`config.mk`:
```
export PLATFORM = ihp-sg13g2
export DESIGN_NAME = thresh_load_sequencer
export DESIGN_NICKNAME = d
export VERILOG_FILES = /design/src/rtl/thresh_pkg.sv /design/src/rtl/thresh_shadow_ram.sv /design/src/rtl/thresh_load_sequencer.sv
export SDC_FILE = /design/constraint.sdc
export NUM_CORES = 2
export LEC_CHECK = 0
export BUFFER_PORTS_ARGS = -buffer_cell sg13g2_buf_2
export CORE_MARGIN = 20
export CORE_UTILIZATION = 56
export DETAILED_ROUTE_END_ITERATION = 7
export GPL_TIMING_DRIVEN = 0
export PLACE_DENSITY = 0.73
export SLEW_MARGIN = 20
export SYNTH_ARGS = -nofsm -noshare
export SYNTH_HDL_FRONTEND = slang
export SYNTH_SLANG_ARGS = --single-unit
```
`constraint.sdc`:
```
create_clock -name tclk -period 3.4 [get_ports tclk]
set_input_delay 0.34 -clock tclk [delete_from_list [all_inputs] [get_ports tclk]]
set_output_delay 0.34 -clock tclk [all_outputs]
set_load 0.02 [all_outputs]
```
`src/rtl/thresh_pkg.sv`:
```
// Shared types and constants for the threshold reload sequencer.
package thresh_pkg;
  localparam int NBEAMS      = 54;
  localparam int THRESH_BITS = 18;
  localparam int BEAM_BITS   = $clog2(NBEAMS);

  typedef enum logic {
    PATH_REAL = 1'b0,
    PATH_SUB  = 1'b1
  } path_e;

  typedef enum logic [2:0] {
    S_IDLE,
    S_SHIFT,
    S_SETTLE,
    S_UPDATE,
    S_DONE
  } state_e;
endpackage

```
`src/rtl/thresh_shadow_ram.sv`:
```
// Shadow copy of both threshold paths: one write port, one registered read
// port that returns the same beam of both paths.
module thresh_shadow_ram #(
  parameter int                      NBEAMS         = thresh_pkg::NBEAMS,
  parameter int                      THRESH_BITS    = thresh_pkg::THRESH_BITS,
  parameter logic [THRESH_BITS-1:0]  DEFAULT_THRESH = {THRESH_BITS{1'b1}}
) (
  input  logic                        clk_i,
  input  logic                        rst_ni,
  input  logic                        we_i,
  input  logic                        wpath_i,
  input  logic [$clog2(NBEAMS)-1:0]   waddr_i,
  input  logic [THRESH_BITS-1:0]      wdat_i,
  input  logic [$clog2(NBEAMS)-1:0]   raddr_i,
  output logic [2*THRESH_BITS-1:0]    rdat_o
);
  import thresh_pkg::*;

  logic [THRESH_BITS-1:0]   mem_q [2][NBEAMS];
  logic [2*THRESH_BITS-1:0] rdat_q;

  // Write-through so a write and a reload launched on the same edge
  // ship the freshly written value.
  function automatic logic [THRESH_BITS-1:0] rd_word(input path_e p);
    if (we_i && (wpath_i == p) && (waddr_i == raddr_i)) return wdat_i;
    return mem_q[p][raddr_i];
  endfunction

  always_ff @(posedge clk_i or negedge rst_ni) begin
    if (!rst_ni) begin
      for (int p = 0; p < 2; p++)
        for (int b = 0; b < NBEAMS; b++)
          mem_q[p][b] <= DEFAULT_THRESH;
      rdat_q <= '0;
    end else begin
      if (we_i) mem_q[wpath_i][waddr_i] <= wdat_i;
      rdat_q <= {rd_word(PATH_SUB), rd_word(PATH_REAL)};
    end
  end

  assign rdat_o = rdat_q;
endmodule

```
`src/rtl/thresh_load_sequencer.sv`:
```
// Shifts the shadow thresholds into the beamformer cascade (highest beam
// first), waits SETTLE_CYCLES, then strobes update; one reload may queue.
module thresh_load_sequencer #(
  parameter int                      NBEAMS         = thresh_pkg::NBEAMS,
  parameter int                      THRESH_BITS    = thresh_pkg::THRESH_BITS,
  parameter int                      SETTLE_CYCLES  = 2,
  parameter logic [THRESH_BITS-1:0]  DEFAULT_THRESH = {THRESH_BITS{1'b1}}
) (
  input  logic                        tclk,
  input  logic                        tclk_resetn,
  input  logic                        cfg_wr_i,
  input  logic                        cfg_path_i,
  input  logic [$clog2(NBEAMS)-1:0]   cfg_beam_i,
  input  logic [THRESH_BITS-1:0]      cfg_dat_i,
  output logic                        cfg_ready_o,
  input  logic                        load_i,
  input  logic [1:0]                  load_sel_i,
  output logic                        busy_o,
  output logic                        done_o,
  output logic [2*THRESH_BITS-1:0]    thresh_o,
  output logic [1:0]                  thresh_wr_o,
  output logic [1:0]                  thresh_update_o
);
  import thresh_pkg::*;

  localparam int              BW          = $clog2(NBEAMS);
  localparam logic [BW-1:0]   K_TOP       = BW'(NBEAMS - 1);
  localparam logic [3:0]      SETTLE_INIT = 4'((SETTLE_CYCLES == 0) ? 0 : SETTLE_CYCLES - 1);

  state_e                   state_q;
  logic [1:0]               sel_q, pend_sel_q;
  logic                     pend_q;
  logic [BW-1:0]            k_q, raddr;
  logic [3:0]               cnt_q;
  logic [2*THRESH_BITS-1:0] thresh_q, rdat;
  logic [1:0]               wr_q, upd_q;
  logic                     done_q, busy_q, ready_q;
  logic                     wr_ok, load_new;
  logic [1:0]               load_sel_m;

  assign wr_ok      = cfg_wr_i && ready_q && ({1'b0, cfg_beam_i} < (BW+1)'(NBEAMS));
  assign load_new   = load_i && (load_sel_i != 2'b00);
  assign load_sel_m = load_new ? load_sel_i : 2'b00;

  // Read one beam ahead: K_TOP is fetched on the edge that enters SHIFT,
  // then k-1 while shifting, so every SHIFT cycle has its word ready.
  assign raddr = (state_q == S_SHIFT && k_q != '0) ? k_q - 1'b1 : K_TOP;

  thresh_shadow_ram #(
    .NBEAMS         (NBEAMS),
    .THRESH_BITS    (THRESH_BITS),
    .DEFAULT_THRESH (DEFAULT_THRESH)
  ) u_ram (
    .clk_i   (tclk),
    .rst_ni  (tclk_resetn),
    .we_i    (wr_ok),
    .wpath_i (cfg_path_i),
    .waddr_i (cfg_beam_i),
    .wdat_i  (cfg_dat_i),
    .raddr_i (raddr),
    .rdat_o  (rdat)
  );

  always_ff @(posedge tclk or negedge tclk_resetn) begin
    if (!tclk_resetn) begin
      state_q    <= S_IDLE;
      sel_q      <= '0;
      pend_q     <= 1'b0;
      pend_sel_q <= '0;
      k_q        <= '0;
      cnt_q      <= '0;
      thresh_q   <= '0;
      wr_q       <= '0;
      upd_q      <= '0;
      done_q     <= 1'b0;
      busy_q     <= 1'b0;
      ready_q    <= 1'b0;
    end else begin
      wr_q   <= '0;
      upd_q  <= '0;
      done_q <= 1'b0;
      if (state_q != S_IDLE && load_new) begin
        pend_q     <= 1'b1;
        pend_sel_q <= pend_sel_q | load_sel_i;
      end
      case (state_q)
        S_IDLE: begin
          ready_q <= 1'b1;
          if (load_new || pend_q) begin
            state_q    <= S_SHIFT;
            sel_q      <= pend_sel_q | load_sel_m;
            k_q        <= K_TOP;
            pend_q     <= 1'b0;
            pend_sel_q <= '0;
            busy_q     <= 1'b1;
            ready_q    <= 1'b0;
          end
        end
        S_SHIFT: begin
          thresh_q <= rdat;
          wr_q     <= sel_q;
          k_q      <= k_q - 1'b1;
          if (k_q == '0) begin
            cnt_q   <= SETTLE_INIT;
            state_q <= (SETTLE_CYCLES == 0) ? S_UPDATE : S_SETTLE;
          end
        end
        S_SETTLE: begin
          if (cnt_q == '0) state_q <= S_UPDATE;
          else             cnt_q   <= cnt_q - 1'b1;
        end
        S_UPDATE: begin
          upd_q   <= sel_q;
          state_q <= S_DONE;
        end
        S_DONE: begin
          done_q <= 1'b1;
          if (pend_q) begin
            state_q    <= S_SHIFT;
            sel_q      <= pend_sel_q;
            k_q        <= K_TOP;
            pend_q     <= load_new;
            pend_sel_q <= load_sel_m;
          end else begin
            state_q <= S_IDLE;
            busy_q  <= 1'b0;
            ready_q <= 1'b1;
          end
        end
        default: state_q <= S_IDLE;
      endcase
    end
  end

  assign cfg_ready_o     = ready_q;
  assign busy_o          = busy_q;
  assign done_o          = done_q;
  assign thresh_o        = thresh_q;
  assign thresh_wr_o     = wr_q;
  assign thresh_update_o = upd_q;
endmodule

```
Yosys cells after proc, flatten, opt, wreduce, memory -nomap -nowiden
Cells that the tools add are included.
Widths: inputs -> output; s select.

operators by class
  div/mod/pow operators = 0
  bitwise gates (word level) = 6
  equal/unequal tests = 11
  $mul = 0
  add/subtract/negate cells = 2
  shifts and indexed selects = 0
  muxes and demuxes = 50
  magnitude comparators = 6
  reductions and logical operators = 27

operators with widths
  kind                number
  $bwmux 1944         1
  $demux 972 s1       1
  $mux 972            1
  $bmux 18 s6         2
  $mux 18             9
  $demux 18 s6        1
  $mux 6              3
  $pmux 6 s3          1
  $mux 2              8
  $pmux 3 s5          1
  $reduce_and 3->1    5
  $ge 7x7->1 const B  2
  $not 6->7           2
  $logic_and 1x1->1   11
  $mux 1              11
  $ne 2x2->1 const B  5
  $mux 3              3
  $mux 4              2
  $pmux 2 s2          2
  $pmux 4 s2          1
  $lt 7x1->1 const B  1
  $eq 3x2->1 const B  2
  $eq 6x6->1          1
  $logic_not 6->1     1
  19 further kinds    25

storage, ports and cells
  bits in read-only memories = 0
  logic and storage cells = 223
  bits of input ports = 31
  bits in writable memories = 0
  memories kept = 0
  output and inout bits = 43
  latch bits = 0
  bits in registers = 2041

Depth between registers and ports, before layout
  word-level depth = 8
  depth in mapped cells = 15
  depth with buffers taken out = 8

Modules after synthesis
A second synthesis with hierarchy kept.

second synthesis, totals
  cells, all modules = 8686
  area total of the unflattened synthesis = 173953.1 um^2

modules (own cells, without submodules)
  module                 cells an instance  area an instance (um^2)  instances  sequential area each (um^2)
  thresh_shadow_ram      8479               169199.4                 1          96997.8
  thresh_load_sequencer  207                4753.7                   1          2988.3

Least setup slack after synthesis
OpenSTA, ideal clock, no wires.

  kind = reg2reg
  start = register k_q[1]
  end = register u_ram.rdat_q[11] (netlist: u_ram.rdat_o[11])
  buffers on the path = 6
  required time = 3.281 ns
  clock period less this slack = 1.753 ns
  library setup time = 0.119 ns
  setup slack = 1.647 ns
  cell stages (with the launch flop) = 15
  data arrival time = 1.634 ns
  cell sequence = dfrbpq_1 -> buf_16 -> or3_1 -> buf_8 -> o21ai_1 -> and3_1 -> buf_2 -> nand2b_1 -> a221oi_1 -> buf_4 -> and3_2 -> buf_8 -> buf_16 -> a221oi_1 -> a21o_1

on the way
  cells in the longest elaborated chain, start to end = 8
  elaborated cells between the ends (all ways) = 12
  those cells by class = 1 x add/sub; 1 x eq/ne; 6 x mux; 1 x bitwise; 3 x reduce/logical

RTL lines
  what                                                                 line                          source
  start: declaration                                                   thresh_load_sequencer.sv:33   logic [BW-1:0] k_q, raddr;
  start signal: assignment                                             thresh_load_sequencer.sv:102  k_q <= k_q - 1'b1;
  parallel branches: the longest is 2 deep, another holds $sub 6x1->6  -
  $mux 6 *                                                             thresh_load_sequencer.sv:47   assign raddr = (state_q == S_SHIFT && k_q != '0) ? k_q - 1'b1 : K_TOP;
  $not 6->7 (implied by the code)                                      thresh_shadow_ram.sv:26       return mem_q[p][raddr_i];
  $bmux 18 s6                                                          thresh_shadow_ram.sv:26
  $mux 18 (implied by the code) (2 in series)                          thresh_shadow_ram.sv:26
  $mux 18 *                                                            thresh_shadow_ram.sv:26
  end signal: assignment                                               thresh_shadow_ram.sv:37       rdat_q <= {rd_word(PATH_SUB), rd_word(PATH_REAL)};
  end: declaration                                                     thresh_shadow_ram.sv:20       logic [2*THRESH_BITS-1:0] rdat_q;

Mark *: on every way between the ends. The select of a mux whose other input is x is not followed.
A chain may end at the register's enable or synchronous reset.

Worst setup path after layout
  start = register k_q[1]
  end = register u_ram.rdat_q[9] (netlist: u_ram.rdat_o[9])

Same word-level chain as after synthesis.

==> results.txt <==
----------------------------------------------------
[Floorplanning]
  Y dimension of the die ... between 600 and 700 µm
  Number of tapcells ... 0
  Core Area ... between 300000 and 400000 µm²
  Die boundary width ... 605.3 µm
  Overall die area ... 366400 µm²
  Starting density of the core ... 0.5662
  Cell row count ... approximately 150
  Number of placed I/O pins ... 74

[GRT]
  Number of global-route vias before repair ... 95500
  First-pass GRT wire length ... between 1000000 and 1500000 µm
  Number of antenna violations at the first check in global routing ... 29
  GRT Util Overall ... 0.3100
  Global-route congestion overflow total ... 0
  Maximum number of pins on one net before global-route repair ... 17

[Timing]
  Count of endpoints failing hold in the final timing report ... 0
  Least setup slack across all paths after layout ... -0.5250 ns
  Pins Over Slew Limit ... 0
  Final period utilization ... 1.154
  Worst rel slew slack ... 0.5439
  Measured slew at the worst slew-check pin ... 1.144 ns
  Maximum clock skew at final layout ... around 0.044 ns
  Pins over their fanout limit ... 17
  Time the worst path needs with I/O delays and setup ... between 3 and 4 ns
  Final setup fails ... 36
  Setup TNS Final ... -11.40 ns
  Fmax achieved ... 0.2548 GHz

[Route]
  Final routed wirelength across all metal layers ... 926900 µm
  Wire length on Metal2 ... approximately 260000 µm
  Highest layer used for signal routing ... Metal5
  Post-route DRC violation count ... 3
  Metal4 routed WL ... 222800 µm
  Via count of the routed design ... 114200
  Length of the first detailed-routing pass in iterations ... 8
  Via count normalized by instance count ... about 9.4
  Wire per inst ... 76.46 µm
  Routed wire length on Metal3 ... roughly 340000 µm
  1st-iter DRT viols ... ~24000
  Count of antenna-violating nets left after detailed routing ... 0

[Min path]
  Worst min-delay path class ... in2reg

[Cells and area]
  Synth-to-layout area growth ... 16.94%
  Number of nets in the finished design ... roughly 12000
  Area of all placed cells without fillers ... about 210000 µm²
  Share of post-route cells with drive strength above 1 ... 0.1362

[Status]
  Failing checks ... DRC, fanout limit, setup timing
  Result of the run ... complete, but fails checks

[Critical path]
  Capturing element type of the critical path ... register
  CP max stage delay ... 0.76 ns
  Crit path arrival time ... approximately 4.2 ns
  Master of the slowest instance on the critical path ... o21ai_1
  Cell-by-cell listing of the critical path ... buf_16, buf_16, or3_1, buf_8, nand2_1, buf_4, buf_4, buf_2, buf_2, buf_4, a21o_1, o21ai_1, a22oi_1, nand4_1, o21ai_1, o21ai_1
  Maximum net fanout on the critical path ... 8
  Start-to-end type of the worst setup path ... reg2reg
  Internal reg-to-reg setup slack ... -0.53 ns
  Critical path required time ... 3.69 ns
  Critical Path Start Type ... register
  Largest delay contributor family on the critical path ... compound AO/OA/AOI/OAI gates
  Sum of buffers and inverters on the critical path ... 8

[Logic synthesis]
  Fraction of post-synthesis cell area in the top cell type by area ... 0.5588
  Most used standard cells in the synthesized netlist ... 2514 x nand2_1, 2283 x o21ai_1, 2041 x dfrbpq_1, 412 x buf_2, 399 x nand3_1
  Synthesis Warnings ... 1
  Number of unique standard cell types used by synthesis ... 37
  Cells after synthesis ... 10230
  Synth Net Count ... 10260
  Mean instance size in the synthesized netlist ... 17.49 µm²
  Sequential element share of the synthesized area ... 0.5588
  Most frequent cell after synthesis ... nand2_1
  Library cell with the largest summed area after synthesis ... dfrbpq_1
  Most used DFF post-synth ... dfrbpq_1
  Area of the mapped netlist ... around 180000 µm²
  Seq cells post-synth ... around 2000
  Top cells by area in the synthesized netlist ... dfrbpq_1 56%, o21ai_1 12%, nand2_1 10%

[Place]
  Post-detailed-placement half-perimeter wirelength ... roughly 730000 µm
  Final weighted congestion in routability-driven placement ... around 0.87
  Count of input and output buffers ... between 40 and 50
  Dpl cell area ... roughly 190000 µm²

[Clock tree]
  Clock Latency Late Sink ... 0.56 ns
  TritonCTS clock tree ... done
  H-tree levels ... 6
  Maximum buffer depth of the clock tree ... 4
  Clock transition at the registers of the reported paths ... approximately 0.03 ns
  TritonCTS buffer count ... approximately 340
  Root buffer cell ... buf_16
  Total clock sinks ... roughly 2000

[Pwr]
  Switching power of the nets ... roughly 11 mW
  Share of total power in sequential cells ... 0.583
  Clock network fraction of design power ... 0.368
  VDD IR-drop max ... between 15 and 20 mV
  Switching Fraction ... 0.1772
  Internal ... about 50 mW
  Power density of the placed cells ... just under 300 nW/µm²
  Standby leakage power ... 8302 nW
  Share of power burned in combinational logic ... 0.049

[Run]
  Max-cap violation count ... 0

----------------------------------------------------
[through the flow]
step	power, mW	hold WS (ns)	utilization	worst slack [ns]	instances
detailed placement	38.34	0.2740	0.5988	-2.660	11640
global route	61.17	0.02871	0.6615	-0.01024	12090
finish	60.80	0.1220	0.6621	-0.5250	12120
CTS	59.92	0.01264	0.6602	-0.1376	12070
floorplan	36.67	0.2594	-	1.647	10230
global placement	40.96	0.2690	0.5675	-22.96	10280
[flip-flops by register name (all words and copies together) (netlist names), 2 cells and up]
signal and cells:
thresh_o 36, pend_sel_q 2, u_ram.rdat_o 36, k_q 6, thresh_update_o 2, state_q 3, sel_q 2, cnt_q 4
thresh_wr_o 2, u_ram.mem_q 1944
[worst register-to-register path, delay by kind of cell (launching register included)]
family          cells  stage delay, ns
buf+inv             8            1.33
compound gates      5            1.69
simple gates        3            0.45
flops               1            0.20
[logic make-up (layout without fill, tap and decap cells)]
logic type / after synthesis / after routing / share of synthesized area
AO/OA/AOI/OAI: 3070 / 3070 / 0.1650
multiplexers: 309 / 309 / 0.03880
buffers and inverters: 1238 / 3074 / 0.07832
XOR/XNOR: 10 / 10 / 0.0008112
AND/OR/NAND/NOR: 3563 / 3563 / 0.1583
other: 0 / 56 / 0
flip-flops: 2041 / 2041 / 0.5588
[layout make-up]
class,count,area [µm²]
fillers,14540,106800
flip-flops and latches,2041,99990
multi-input cells,6952,65240
clock buffers,338,15330
plain buffers,1171,14380
repair buffers,1498,13650
inverters,66,359.3
diodes,56,304.8
clock inverters,1,5.443
[placed cells by master, fill, tap and decap left out, types with 86 or more instances in the layout]
cell and count:
and2_1 106, nand2_1 2509, o21ai_1 2283, a22oi_1 191, mux2_1 241, buf_16 374, buf_8 178, nor2_1 108
nand3_1 399, buf_2 556, buf_4 462, a21oi_1 306, dfrbpq_1 2037, buf_1 1435, a221oi_1 188, nand2b_1 86
[what timing repair did]
item                                    4_1_cts  5_1_grt
endpoints found under the hold margin         4        0
setup buffers                                87        7
endpoints found under the setup margin       60       35
pin swaps                                    80       39
resized for setup                           635       60
hold buffers                                  2        0
cloned                                        0        0
[per-layer routing]
layer	vias to the layer above	global-route usage
Metal1	40700	-
Metal2	51900	0.5287
Metal3	14950	0.4509
Metal4	6700	0.1972
Metal5	-	0.08054
[path summary, 6_finish.rpt]
check / startpoint / cells after the start / endpoint
worst max-delay path: k_q[1] / 16 / u_ram.rdat_o[9]
worst min-delay path: load_i / 4 / cfg_ready_o
worst max register to register: k_q[1] / 16 / u_ram.rdat_o[9]
worst min register to register: u_ram.mem_q[126] / 2 / u_ram.mem_q[126]
max in group asynchronous: tclk_resetn / 7 / u_ram.mem_q[1727]
min in group asynchronous: tclk_resetn / 3 / u_ram.mem_q[1366]
[power by group through the flow]
stage                     Clock, mW  Combinational [mW]  Sequential, mW
final                          22.4                3.00            35.4
after global placement            0                2.39            38.6
after CTS                      21.8                2.77            35.4
after detailed placement          0                2.74            35.6
after global routing           22.6                3.05            35.5
after floorplan                   0                1.32            35.3
(Power assumes the default switching activity.)
